**src/rtl/aiv_pkg.sv**
```systemverilog
// Shared definitions for the AIV RGB sampler: line FSM encoding, default
// timing constants and fixed field widths.
package aiv_pkg;

    typedef enum logic [1:0] {
        ST_WAIT_HSYNC = 2'd0,
        ST_BACKPORCH  = 2'd1,
        ST_ACTIVE     = 2'd2
    } line_state_t;

    // Default timing, in 81 MHz system clocks unless noted.
    localparam int DEF_PIX_NUM       = 16;    // pixel-rate numerator (MHz)
    localparam int DEF_PIX_DEN       = 81;    // clock-rate denominator (MHz)
    localparam int DEF_H_START       = 972;
    localparam int DEF_ACTIVE_PIXELS = 640;
    localparam int DEF_V_START       = 23;
    localparam int DEF_ACTIVE_LINES  = 256;
    localparam int DEF_HSYNC_MIN     = 162;
    localparam int DEF_VSYNC_THRESH  = 1620;
    localparam int DEF_LOCK_TIMEOUT  = 6480;

    // Rising edges between the raw csync fall and the top seeing hsync_pulse,
    // on top of HSYNC_MIN: two synchroniser stages plus the registered pulse.
    localparam int SYNC_STAGES      = 2;
    localparam int HSYNC_DETECT_LAG = SYNC_STAGES + 1;

    localparam int LINE_W = 9;    // line counter / pixel_y
    localparam int X_W    = 10;   // pixel index / pixel_x

endpackage

```
**src/rtl/aiv_sync_sep.sv**
```systemverilog
// Composite-sync pulse classifier. Measures every low pulse of the already
// synchronised csync and emits single-clock hsync, vsync and loss-of-sync
// strobes.
module aiv_sync_sep
    import aiv_pkg::*;
#(
    parameter int HSYNC_MIN    = DEF_HSYNC_MIN,
    parameter int VSYNC_THRESH = DEF_VSYNC_THRESH,
    parameter int LOCK_TIMEOUT = DEF_LOCK_TIMEOUT
) (
    input  logic clk,
    input  logic reset,
    input  logic csync_n,
    output logic hsync_pulse,
    output logic vsync_pulse,
    output logic timeout_pulse
);

    localparam int PULSE_W   = $clog2(VSYNC_THRESH + 1);
    localparam int TIMEOUT_W = $clog2(LOCK_TIMEOUT + 1);

    logic                 csync_n_d;
    logic [PULSE_W-1:0]   low_cnt;
    logic [PULSE_W-1:0]   low_cnt_next;
    logic [TIMEOUT_W-1:0] idle_cnt;
    logic [TIMEOUT_W-1:0] idle_cnt_next;
    logic                 fall;
    logic                 hs_hit;
    logic                 vs_hit;
    logic                 to_hit;

    // Next-state of the pulse-width and idle counters plus threshold crossings.
    always_comb begin
        // NOTE: every output gets a default first so no path can infer a latch.
        fall          = 1'b0;
        low_cnt_next  = '0;
        idle_cnt_next = idle_cnt;
        hs_hit        = 1'b0;
        vs_hit        = 1'b0;
        to_hit        = 1'b0;

        fall = csync_n_d & ~csync_n;

        // Pulse width: restart at 1 on the falling edge, saturate while low.
        if (fall) begin
            low_cnt_next = PULSE_W'(1);
        end else if (!csync_n) begin
            low_cnt_next = (low_cnt == '1) ? low_cnt : low_cnt + 1'b1;
        end

        // Each threshold fires once, on the clock the count first reaches it.
        if (!csync_n) begin
            hs_hit = (low_cnt_next == PULSE_W'(HSYNC_MIN)) &&
                     (low_cnt != PULSE_W'(HSYNC_MIN));
            vs_hit = (low_cnt_next == PULSE_W'(VSYNC_THRESH)) &&
                     (low_cnt != PULSE_W'(VSYNC_THRESH));
        end

        // Clocks since the last falling edge, saturating at the timeout.
        if (fall) begin
            idle_cnt_next = '0;
        end else if (idle_cnt != TIMEOUT_W'(LOCK_TIMEOUT)) begin
            idle_cnt_next = idle_cnt + 1'b1;
            to_hit        = (idle_cnt_next == TIMEOUT_W'(LOCK_TIMEOUT));
        end
    end

    // Register counters and strobes; vsync wins over hsync on a shared clock.
    always_ff @(posedge clk) begin
        // NOTE: sequential state uses non-blocking assignments only, so every
        // flop samples pre-edge values regardless of statement order.
        if (reset) begin
            csync_n_d     <= 1'b0;
            low_cnt       <= '0;
            idle_cnt      <= '0;
            hsync_pulse   <= 1'b0;
            vsync_pulse   <= 1'b0;
            timeout_pulse <= 1'b0;
        end else begin
            csync_n_d     <= csync_n;
            low_cnt       <= low_cnt_next;
            idle_cnt      <= idle_cnt_next;
            hsync_pulse   <= hs_hit & ~vs_hit;
            vsync_pulse   <= vs_hit;
            timeout_pulse <= to_hit;
        end
    end

endmodule

```
**src/rtl/aiv_sampler.sv**
```systemverilog
// AIV TTL RGB sampler: synchronises the host RGB/csync, separates sync,
// locks to the field, and samples each active line at the pixel rate using a
// fractional phase accumulator.
module aiv_sampler
    import aiv_pkg::*;
#(
    parameter int PIX_NUM       = DEF_PIX_NUM,
    parameter int PIX_DEN       = DEF_PIX_DEN,
    parameter int H_START       = DEF_H_START,
    parameter int ACTIVE_PIXELS = DEF_ACTIVE_PIXELS,
    parameter int V_START       = DEF_V_START,
    parameter int ACTIVE_LINES  = DEF_ACTIVE_LINES,
    parameter int HSYNC_MIN     = DEF_HSYNC_MIN,
    parameter int VSYNC_THRESH  = DEF_VSYNC_THRESH,
    parameter int LOCK_TIMEOUT  = DEF_LOCK_TIMEOUT
) (
    input  logic              clk,
    input  logic              reset,
    input  logic [2:0]        aiv_rgb_async,
    input  logic              aiv_csync_n_async,
    output logic [2:0]        rgb_111,
    output logic              pixel_valid,
    output logic [X_W-1:0]    pixel_x,
    output logic [LINE_W-1:0] pixel_y,
    output logic              line_start,
    output logic              field_start,
    output logic              locked
);

    localparam int ACC_W = $clog2(PIX_DEN + PIX_NUM);
    localparam int BP_W  = $clog2(H_START + 1);

    // Backporch counter value when hsync is recognised: the count of rising
    // edges already elapsed since the raw csync fell.
    localparam int BP_LOAD = HSYNC_MIN + HSYNC_DETECT_LAG;

    logic [2:0]        rgb_s1;
    logic [2:0]        rgb_s2;
    logic              csync_s1;
    logic              csync_s2;

    logic              hsync_pulse;
    logic              vsync_pulse;
    logic              timeout_pulse;

    line_state_t       state;
    logic [BP_W-1:0]   bp_cnt;
    logic [ACC_W-1:0]  acc;
    logic [ACC_W-1:0]  acc_sum;
    logic [X_W-1:0]    pix_cnt;
    logic [LINE_W-1:0] line_cnt;
    logic              vsync_seen;
    logic              take_sample;
    logic              line_active;

    // Two-flop synchronisers for the asynchronous host signals.
    always_ff @(posedge clk) begin
        if (reset) begin
            rgb_s1   <= '0;
            rgb_s2   <= '0;
            csync_s1 <= 1'b0;
            csync_s2 <= 1'b0;
        end else begin
            rgb_s1   <= aiv_rgb_async;
            rgb_s2   <= rgb_s1;
            csync_s1 <= aiv_csync_n_async;
            csync_s2 <= csync_s1;
        end
    end

    aiv_sync_sep #(
        .HSYNC_MIN    (HSYNC_MIN),
        .VSYNC_THRESH (VSYNC_THRESH),
        .LOCK_TIMEOUT (LOCK_TIMEOUT)
    ) u_sync_sep (
        .clk           (clk),
        .reset         (reset),
        .csync_n       (csync_s2),
        .hsync_pulse   (hsync_pulse),
        .vsync_pulse   (vsync_pulse),
        .timeout_pulse (timeout_pulse)
    );

    // Phase step, sample decision and vertical window.
    always_comb begin
        acc_sum     = acc + ACC_W'(PIX_NUM);
        take_sample = (state == ST_ACTIVE) && (acc_sum >= ACC_W'(PIX_DEN));
        line_active = (line_cnt >= LINE_W'(V_START)) &&
                      (line_cnt <= LINE_W'(V_START + ACTIVE_LINES - 1));
    end

    // Line FSM, sampler, line/field bookkeeping and registered outputs.
    always_ff @(posedge clk) begin
        if (reset) begin
            state       <= ST_WAIT_HSYNC;
            bp_cnt      <= '0;
            acc         <= '0;
            pix_cnt     <= '0;
            line_cnt    <= '0;
            vsync_seen  <= 1'b0;
            locked      <= 1'b0;
            rgb_111     <= '0;
            pixel_valid <= 1'b0;
            pixel_x     <= '0;
            pixel_y     <= '0;
            line_start  <= 1'b0;
            field_start <= 1'b0;
        end else begin
            // Strobes and the pixel bus fall back to zero unless a sample fires.
            line_start  <= 1'b0;
            field_start <= 1'b0;
            pixel_valid <= 1'b0;
            rgb_111     <= '0;

            case (state)
                ST_WAIT_HSYNC: begin
                    bp_cnt <= '0;
                end

                ST_BACKPORCH: begin
                    bp_cnt <= bp_cnt + 1'b1;
                    // Load half a pixel of phase so samples land mid-pixel.
                    if (bp_cnt == BP_W'(H_START - 1)) begin
                        state   <= ST_ACTIVE;
                        acc     <= ACC_W'(PIX_DEN / 2);
                        pix_cnt <= '0;
                    end
                end

                ST_ACTIVE: begin
                    if (take_sample) begin
                        acc     <= acc_sum - ACC_W'(PIX_DEN);
                        pix_cnt <= pix_cnt + 1'b1;
                        if (locked && line_active) begin
                            pixel_valid <= 1'b1;
                            rgb_111     <= rgb_s2;
                            pixel_x     <= pix_cnt;
                            pixel_y     <= line_cnt - LINE_W'(V_START);
                        end
                        if (pix_cnt == X_W'(ACTIVE_PIXELS - 1)) begin
                            state <= ST_WAIT_HSYNC;
                        end
                    end else begin
                        acc <= acc_sum;
                    end
                end

                default: begin
                    state <= ST_WAIT_HSYNC;
                end
            endcase

            // Sync events override the FSM; vsync takes precedence over hsync.
            if (vsync_pulse) begin
                field_start <= 1'b1;
                line_cnt    <= '0;
                vsync_seen  <= 1'b1;
            end else if (hsync_pulse) begin
                line_start <= 1'b1;
                line_cnt   <= (line_cnt == '1) ? line_cnt : line_cnt + 1'b1;
                if (vsync_seen) begin
                    locked <= 1'b1;
                end
                // Any hsync, even mid-line, restarts the backporch count.
                state  <= ST_BACKPORCH;
                bp_cnt <= BP_W'(BP_LOAD);
            end

            // Loss of csync drops lock and forces a full vsync + hsync re-sync.
            if (timeout_pulse) begin
                locked     <= 1'b0;
                vsync_seen <= 1'b0;
                state      <= ST_WAIT_HSYNC;
            end
        end
    end

endmodule

```
**config.mk**
```make
export PLATFORM = asap7
export DESIGN_NAME = aiv_sampler
export DESIGN_NICKNAME = d
export VERILOG_FILES = /design/src/rtl/aiv_pkg.sv /design/src/rtl/aiv_sync_sep.sv /design/src/rtl/aiv_sampler.sv
export SDC_FILE = /design/constraint.sdc
export NUM_CORES = 1
export LEC_CHECK = 0
export BUFFER_PORTS_ARGS = -buffer_cell BUFx2_ASAP7_75t_R
export CAP_MARGIN = 10
export CORE_MARGIN = 1.2
export CORE_UTILIZATION = 55
export CORNER = WC
export CTS_CLUSTER_DIAMETER = 10
export DETAILED_ROUTE_END_ITERATION = 8
export PLACE_DENSITY = 0.81
export SETUP_SLACK_MARGIN = 40.0
export SLEW_MARGIN = 20
export SYNTH_ARGS = -nofsm -noshare
export SYNTH_HDL_FRONTEND = slang
export SYNTH_SLANG_ARGS = --single-unit
```
**constraint.sdc**
```tcl
# times in ps, capacitances in fF
create_clock -name clk -period 954 [get_ports clk]
set_input_delay 95.4 -clock clk [delete_from_list [all_inputs] [get_ports clk]]
set_output_delay 95.4 -clock clk [all_outputs]
set_load 10 [all_outputs]
```
==> results of run 1 <==
layout by cell type, fill, tap and decap left out, types with 2 or more instances in the layout:
cell      instances
AND4x1           10
NOR2x1           25
BUFx2            34
AO32x1            2
OA21x2           16
NAND3x1           3
AND2x2           31
INVx1            76
OA211x2          28
AO211x2           5
AND3x1           35
BUFx4             9
OR2x2             8
NAND2x1          18
AOI21x1           9
OR4x1            16
DFFHQNx1        101
AOI211x1          3
OA31x2            3
OR3x1            42
OAI21x1          16
XNOR2x2           9
AO21x1           15
AND5x1            7
OR5x1             7
XOR2x2           11
NOR3x1            6
through the flow:
stage | utilization | instance area [um2] | hold slack (ps) | worst slack (ps) | cells
2_1_floorplan | - | 72.3 | 71.5 | 506 | 556
3_3_place_gp | 0.579 | 73.0 | 71.7 | 425 | 623
3_5_place_dp | 0.579 | 73.0 | 72.2 | 420 | 623
4_1_cts | 0.594 | 74.9 | 20.6 | 415 | 638
5_1_grt | 0.594 | 74.9 | 15.7 | 392 | 638
6_report | 0.594 | 74.9 | 23.0 | 415 | 638
cell families after synthesis:
family / Yosys count / share of synthesized area
simple gates: 211 / 0.277
buf+inv: 124 / 0.102
flops: 101 / 0.408
compound gates: 99 / 0.166
xor+xnor: 21 / 0.0468
worst max-delay path, delay by kind of cell, from the launching register on:
| family | cells | cell delay, ps |
|---|---|---|
| and+or+nand+nor | 3 | 287 |
| DFF | 1 | 118 |
| AOI/OAI and AO/OA | 2 | 127 |
report_power, final:
part | internal [mW] | total (mW) | leakage [nW] | switching [mW]
Clock | 0.0287 | 0.0599 | 34.9 | 0.0312
Sequential | 0.0988 | 0.100 | 257 | 0.00113
Combinational | 0.00220 | 0.00574 | 683 | 0.00285
Total | 0.130 | 0.166 | 975 | 0.0352
final cells by class:
type / instances / area, um2 / share of cell area
multi-input combinational: 331 / 35.4 / 0.473
sequential: 101 / 29.5 / 0.393
inverter: 77 / 3.38 / 0.0451
tap: 82 / 2.39 / 0.0319
timing repair buffer: 32 / 2.33 / 0.0311
clock buffer: 14 / 1.82 / 0.0243
clock inverter: 1 / 0.117 / 0.00156
state kept, by name, summed over array words and instances, names as in the netlist, 3 cells and up:
register	cells
pixel_y	9
line_cnt	9
acc	7
bp_cnt	10
rgb_s1	3
pixel_x	10
pix_cnt	10
u_sync_sep.idle_cnt	13
u_sync_sep.low_cnt	11
rgb_111	3
rgb_s2	3
per-layer routing:
layer | routed length, um | GRT usage | vias up
M1 | - | - | 1865
M2 | 453 | 0.158 | 2477
M3 | 541 | 0.141 | 198
M4 | 75 | 0.0219 | 30
M5 | 24 | 0.0203 | 0
M6 | 0 | 0 | 0
M7 | 0 | 0 | -
how the worst max path moves through the flow:
stage               cells past startpoint          to  startpoint
detailed placement                      5  pix_cnt[9]       reset
global route                            5  pixel_y[5]      acc[0]
global placement                        5  pix_cnt[9]       reset
CTS                                     5  pixel_y[5]      acc[0]
finish                                  5  pixel_y[5]      acc[0]
floorplan                               7  pixel_y[3]      acc[0]
==> flow_summary.json, run 1 <==
{
  "postSynth.asyncResetShare": 0,
  "tightestPinTransition_ps": 212,
  "path_class": "reg -> reg",
  "grt_pass1_wl_um": 1820,
  "route.vias.total": 4570,
  "syn_area_per_cell_um2": 0.130,
  "wl_per_cell_um": 1.71,
  "reg2regPathDepth": 5,
  "grt_use_total": 0.0698,
  "setup_viol": 0,
  "nNetsFinal": 558,
  "die_area_um2": 192,
  "hold_path_depth": 2,
  "core_area_um2": 126,
  "slowest_delay_ps": 118,
  "p_leak_nw": 975,
  "cts_hold_buf": 0,
  "totalWireLength_um": 1090,
  "die_x_um": 13.9,
  "gp_congestion": 0.537,
  "worstReg2RegStart": "acc[0]",
  "p_per_area_nw_per_um2": 2210,
  "layout-drive-gt1-share": 0.293,
  "yosys_most_used_dff": "DFFHQNx1",
  "dp_hpwl_um": 798,
  "root_buffer": "BUFx4",
  "vias_per_cell": 7.16,
  "finalHoldViolations": 0,
  "endpoint_kind": "register",
  "regToRegSetupSlack_ps": 415,
  "min_from": "aiv_rgb_async[1]",
  "yosys-top-cells-area": "DFFHQNx1 41%, OR3x1 5.1%, INVx1 4.6%, OA211x2 4.5%, AND3x1 4.2%",
  "start_util": 0.573,
  "ios": 32,
  "syn-num-nets": 562,
  "syn_area_um2": 72.3,
  "cts_tree": "done",
  "synth_top_area_frac": 0.408,
  "maxSlewViolCount": 0,
  "ctsResizeCount": 0,
  "status": "complete, no violations",
  "crit_chain": "AND4x2, AO211x2, OR3x1, NOR2x2, OA211x2",
  "portBuffers": 31,
  "ys_ff_latch": 101,
  "hold_end": "rgb_s1[1]",
  "path_clk_slew_ps": 42,
  "worstSkewPairLatency_ps": 97,
  "fp.dieH_um": 13.9,
  "synthTopCellsByCount": "101 x DFFHQNx1, 76 x INVx1, 42 x OR3x1, 35 x AND3x1, 33 x BUFx2",
  "numClockSinks": 101,
  "drtAntennaViolNets": 0,
  "yosysWarningCount": 1,
  "grt_overflow": 0,
  "start_kind": "register",
  "fin_crit_sh": 0.565,
  "min_path_type": "in -> reg",
  "grt_pass1_vias": 4165,
  "timing.slew.headroom": 0.337,
  "area_growth_pct": 3.67,
  "cts_buffers": 9,
  "arrival_ps": 631,
  "fmax_mhz": 1860,
  "drc": 0,
  "peakVddDrop_uv": 1030,
  "diodes": 0,
  "yosysMostFrequentCell": "DFFHQNx1",
  "grt_max_degree": 22,
  "synth.distinct_cells": 36,
  "num_rows": 41,
  "total_power_mw": 0.166,
  "n_fill_cell": 595,
  "skew_ps": 6.91,
  "synth_cells": 556,
  "cts_setup_buffers": 0,
  "htreeDepth": 3,
  "ys_seq_area_frac": 0.408,
  "r2r_end": "pixel_y[5]",
  "drt_iter0_drc": 130,
  "crit_fanout": 21,
  "yosysTopAreaCell": "DFFHQNx1",
  "tns_ps": 0,
  "crit_slowest_cell": "DFFHQNx1",
  "max_cap_violations": 0,
  "cts_buffer_depth": 2,
  "period_needed_ps": 539,
  "first_pass_iters": 4,
  "critPathRequiredTime_ps": 1046,
  "rsz0062_at_grt": "false"
}
Power figures use the tool's default switching activity.
==> run 2: changes to the inputs <==
--- a/config.mk
+++ b/config.mk
@@ -12,7 +12,7 @@
 export CORNER = WC
 export CTS_CLUSTER_DIAMETER = 10
 export DETAILED_ROUTE_END_ITERATION = 8
-export PLACE_DENSITY = 0.81
+export PLACE_DENSITY = 0.84
 export SETUP_SLACK_MARGIN = 40.0
 export SLEW_MARGIN = 20
 export SYNTH_ARGS = -nofsm -noshare
==> constraint.sdc (replaced) <==
# times in ps, capacitances in fF
create_clock -name clk -period 480 [get_ports clk]
set_input_delay 48 -clock clk [delete_from_list [all_inputs] [get_ports clk]]
set_output_delay 48 -clock clk [all_outputs]
set_load 10 [all_outputs]
==> run 2 against run 1 <==
Effect of this change:
- combinational power grew to 2.5 times the previous value
- register-to-register slack worse by 370 ps
- die area stayed put
- clock skew is 2.5 ps higher
- design area is 6.9% higher
- first-iteration DRC count is 31% lower
- cell count is 8.6% higher
- clock-buffer cell count is 2 lower
- sequential power is 97% higher
- worst hold slack worse by 3.9 ps
- wire length is 5.9% higher
- critical path type unchanged
- largest power group unchanged
==> flow_summary.json, run 2 (same netlist as run 1, synthesis figures left out) <==
{
  "period_needed_ps": 432,
  "path_clk_slew_ps": 44,
  "start_util": 0.573,
  "layout-drive-gt1-share": 0.362,
  "n_fill_cell": 568,
  "max_cap_violations": 0,
  "cts_tree": "done",
  "die_x_um": 13.9,
  "start_kind": "register",
  "cts_buffers": 9,
  "dp_hpwl_um": 825,
  "maxSlewViolCount": 0,
  "path_class": "reg -> reg",
  "gp_congestion": 0.546,
  "status": "complete, no violations",
  "fin_crit_sh": 0.900,
  "place_ws_ps": -21.4,
  "critPathRequiredTime_ps": 557,
  "reg_top3": "u_sync_sep.idle_cnt: 13 flops, u_sync_sep.low_cnt: 11 flops",
  "place_area_um2": 74.5,
  "regMostFlops": "u_sync_sep.idle_cnt",
  "min_path_type": "in -> reg",
  "arrival_ps": 509,
  "final_cell_mix": "101 x DFFHQNx1, 76 x INVx1, 76 x BUFx2",
  "cts_buffer_depth": 2,
  "tns_ps": 0,
  "worstSkewPairLatency_ps": 101,
  "portBuffers": 31,
  "layout_commonest_cell": "DFFHQNx1",
  "first_pass_iters": 3,
  "design_area_um2": 80.1,
  "grt_pass1_vias": 4509,
  "diodes": 0,
  "p_per_area_nw_per_um2": 4360,
  "endpoint_kind": "register",
  "vias_per_cell": 6.85,
  "ios": 32,
  "drt_iter0_drc": 90,
  "timing.slew.headroom": 0.499,
  "finalWorstSetupSlack_ps": 48.0,
  "grt_use_total": 0.0745,
  "nNetsFinal": 612,
  "wl_per_cell_um": 1.67,
  "num_rows": 41,
  "htreeDepth": 3,
  "peakVddDrop_uv": 1800,
  "rsz0062_at_grt": "false",
  "route.vias.total": 4750,
  "fp.dieH_um": 13.9,
  "drtAntennaViolNets": 0,
  "grt_pass1_wl_um": 1950,
  "core_area_um2": 126,
  "tightestPinTransition_ps": 160,
  "grt_overflow": 0,
  "fmax_mhz": 2310,
  "finalCoreUtilization": 0.635,
  "totalWireLength_um": 1160,
  "area_growth_pct": 10.9,
  "setup_viol": 0,
  "largest_reg_flops": 13,
  "p_leak_nw": 1080,
  "drc": 0,
  "grt_max_degree": 22,
  "skew_ps": 9.46,
  "finalHoldViolations": 0,
  "die_area_um2": 192,
  "crit_fanout": 6,
  "root_buffer": "BUFx4",
  "numClockSinks": 101
}
run 2: cell count changes in the layout (fill, tap and decap cells not counted), moves of 2 or more:
cell,delta
BUFx2,+42
BUFx3,+6
BUFx6f,+3
INVx5,+2
OR4x1,-2
OR4x2,+2
run 2: cell type report:
type | instances | area [um2] | share of cell area
repair buffers | 85 | 6.50 | 0.0812
inverters | 77 | 3.38 | 0.0422
clock inverters | 4 | 0.846 | 0.0106
well taps | 82 | 2.39 | 0.0298
clock buffers | 12 | 1.91 | 0.0238
flip-flops and latches | 101 | 29.5 | 0.368
multi-input cells | 332 | 35.6 | 0.445
run 2: routing by layer:
layer,vias to the layer above,global-route usage,share of wire,wire (um)
M4,20,0.0263,0.074,86
M3,222,0.157,0.51,594
M2,2532,0.161,0.40,458
M1,1976,-,-,-
M5,0,0.0175,0.017,20
M6,0,0,0,0
M7,-,0,0,0
run 2: final timing paths:
kind	depth (start not counted)	from	to	slack, ps
worst max register to register	5	u_sync_sep.low_cnt[7]	u_sync_sep.hsync_pulse	48
worst min-delay path	3	reset	u_sync_sep.low_cnt[0]	19
worst min register to register	1	rgb_s1[0]	rgb_s2[0]	62
worst max-delay path	5	u_sync_sep.low_cnt[7]	u_sync_sep.hsync_pulse	48
run 2: through the flow:
step	hold slack [ps]	power (mW)	cells
2_1_floorplan	57.6	0.217	556
3_3_place_gp	72.0	0.219	642
3_5_place_dp	72.3	0.219	642
4_1_cts	15.3	0.350	672
5_1_grt	17.2	0.358	693
6_report	19.1	0.350	693
run 2: where the power goes:
group | internal, mW | leakage (nW) | switching, mW
registers | 0.196 | 257 | 0.00101
logic | 0.00619 | 776 | 0.00749
clock network | 0.0674 | 44.8 | 0.0703
run 2: timing repair:
item	4_1_cts	5_1_grt
hold buffers	8	0
resized for setup	2	3
pin swaps	2	3
endpoints found under the setup margin	24	24
cloned	0	1
setup buffers	6	20
hold endpoints to repair	4	0
run 2: critical path, stage by stage, from the launching register on:
cell and delay, ps:
DFFHQNx1 108, OR4x2 97, OR4x1 72, OR2x2 42
NAND3x1 29, AND5x1 62
==> run 3: changes to the inputs <==
--- a/config.mk
+++ b/config.mk
@@ -12,6 +12,7 @@
 export CORNER = WC
 export CTS_CLUSTER_DIAMETER = 10
 export DETAILED_ROUTE_END_ITERATION = 8
+export GPL_TIMING_DRIVEN = 0
 export PLACE_DENSITY = 0.84
 export SETUP_SLACK_MARGIN = 40.0
 export SLEW_MARGIN = 20
==> run 3 against run 2 <==
Effect of this change:
- sequential power about the same
- critical path depth up 2
- maximum frequency down 1.4%
- largest power group unchanged
- critical path type unchanged
==> flow_summary.json, run 3 (same netlist as run 1, synthesis figures left out) <==
{
  "critPathRequiredTime_ps": 578,
  "largest_reg_flops": 13,
  "endpoint_kind": "register",
  "crit_slowest_cell": "DFFHQNx1",
  "path_clk_slew_ps": 41,
  "timing.slew.headroom": 0.698,
  "nNetsFinal": 663,
  "cts_buffers": 9,
  "tns_ps": 0,
  "root_buffer": "BUFx4",
  "gp_congestion": 0.569,
  "vias_per_cell": 6.85,
  "drtAntennaViolNets": 0,
  "finalWorstSetupSlack_ps": 41.8,
  "fmax_mhz": 2280,
  "first_pass_iters": 4,
  "crit_path_frequent_cell": "BUFx6f",
  "dp_hpwl_um": 842,
  "n_fill_cell": 572,
  "setup_viol": 0,
  "num_rows": 41,
  "period_needed_ps": 438,
  "rsz0062_at_grt": "true",
  "p_per_area_nw_per_um2": 3980,
  "fin_crit_sh": 0.913,
  "path_class": "reg -> reg",
  "wl_per_cell_um": 1.63,
  "grt_max_degree": 16,
  "grt_pass1_vias": 4563,
  "regMostFlops": "u_sync_sep.idle_cnt",
  "fp.dieH_um": 13.9,
  "totalWireLength_um": 1210,
  "regArea_um2": 29.5,
  "route.vias.total": 5090,
  "area_growth_pct": 15.8,
  "peakVddDrop_uv": 1620,
  "portBuffers": 31,
  "layout-drive-gt1-share": 0.411,
  "drc": 0,
  "crit_chain": "AND2x2, AO211x2, OR3x2, BUFx6f, OR4x1, OA211x2, BUFx6f",
  "min_path_type": "in -> reg",
  "layout_commonest_cell": "BUFx2",
  "finalHoldViolations": 0,
  "reg_top3": "u_sync_sep.idle_cnt: 13 flops, u_sync_sep.low_cnt: 11 flops",
  "grt_overflow": 0,
  "arrival_ps": 536,
  "start_kind": "register",
  "numClockSinks": 101,
  "slowest_delay_ps": 106,
  "cts_tree": "done",
  "status": "complete, no violations",
  "start_util": 0.573,
  "maxSlewViolCount": 0,
  "p_leak_nw": 1200,
  "die_area_um2": 192,
  "path_delay_family": "simple AND/OR/NAND/NOR gates",
  "die_x_um": 13.9,
  "place_ws_ps": 20.9,
  "final_cell_mix": "111 x BUFx2, 101 x DFFHQNx1, 76 x INVx1",
  "crit_fanout": 5,
  "tightestPinTransition_ps": 96.7,
  "grt_use_total": 0.0766,
  "core_area_um2": 126,
  "crit_buf_inv": 2,
  "regToRegSetupSlack_ps": 42,
  "drt_iter0_drc": 74,
  "htreeDepth": 3,
  "ios": 32,
  "multi_input_area_um2": 35.5,
  "skew_ps": 8.01,
  "max_cap_violations": 0,
  "grt_pass1_wl_um": 1990,
  "cts_buffer_depth": 2,
  "worstSkewPairLatency_ps": 98,
  "diodes": 0
}
-- run 3: cell types whose count changed in the layout (fill, tap and decap cells not counted), moves of 2 or more --
cell | before | now
BUFx6f | 3 | 10
BUFx2 | 76 | 111
BUFx3 | 6 | 16
BUFx4f | 1 | 3
-- run 3: power breakdown --
group | leakage (nW) | total, mW | switching [mW] | internal (mW)
Clock | 35.5 | 0.120 | 0.0617 | 0.0582
Sequential | 257 | 0.197 | 0.000873 | 0.196
Combinational | 905 | 0.0157 | 0.00800 | 0.00680
-- run 3: repair_timing --
item	CTS	global route
resized for setup	4	10
hold endpoints to repair	7	0
hold buffers	9	0
pin swaps	6	17
cloned	1	1
endpoints found under the setup margin	24	18
setup buffers	27	21
-- run 3: area by class of cell --
class	instances	share of cell area
clock inverters	1	0.00122
flip-flops and latches	101	0.352
multi-input cells	331	0.424
repair buffers	90	0.0805
well taps	82	0.0286
clock buffers	14	0.0223
inverters	77	0.0404
plain buffers	47	0.0509
-- run 3: tightest hold or removal path, stage by stage --
cell and delay [ps]:
BUFx2 19, BUFx2 28, AOI21x1 23, AND3x1 28
-- run 3: path summary, 6_finish.rpt --
check,depth (start not counted),startpoint,endpoint
max,7,acc[4],pixel_y[5]
max reg2reg,7,acc[4],pixel_y[5]
min,4,reset,u_sync_sep.idle_cnt[2]
min reg2reg,1,rgb_s1[1],rgb_s2[1]
-- run 3: routing by layer --
layer / global-route usage / wire length [um]
M6: 0 / 0
M4: 0.0259 / 93
M7: 0 / 0
M3: 0.162 / 623
M2: 0.166 / 469
M5: 0.0196 / 26
-- run 3: per-stage QoR --
stage	hold WS (ps)	instances	area [um2]	total power, mW	util
CTS	19.6	721	81.9	0.334	0.649
floorplan	57.6	556	72.3	0.217	-
detailed placement	72.4	669	76.9	0.219	0.610
global route	18.6	743	83.7	0.340	0.664
global placement	71.7	669	76.9	0.219	0.610
finish	24.9	743	83.7	0.333	0.664
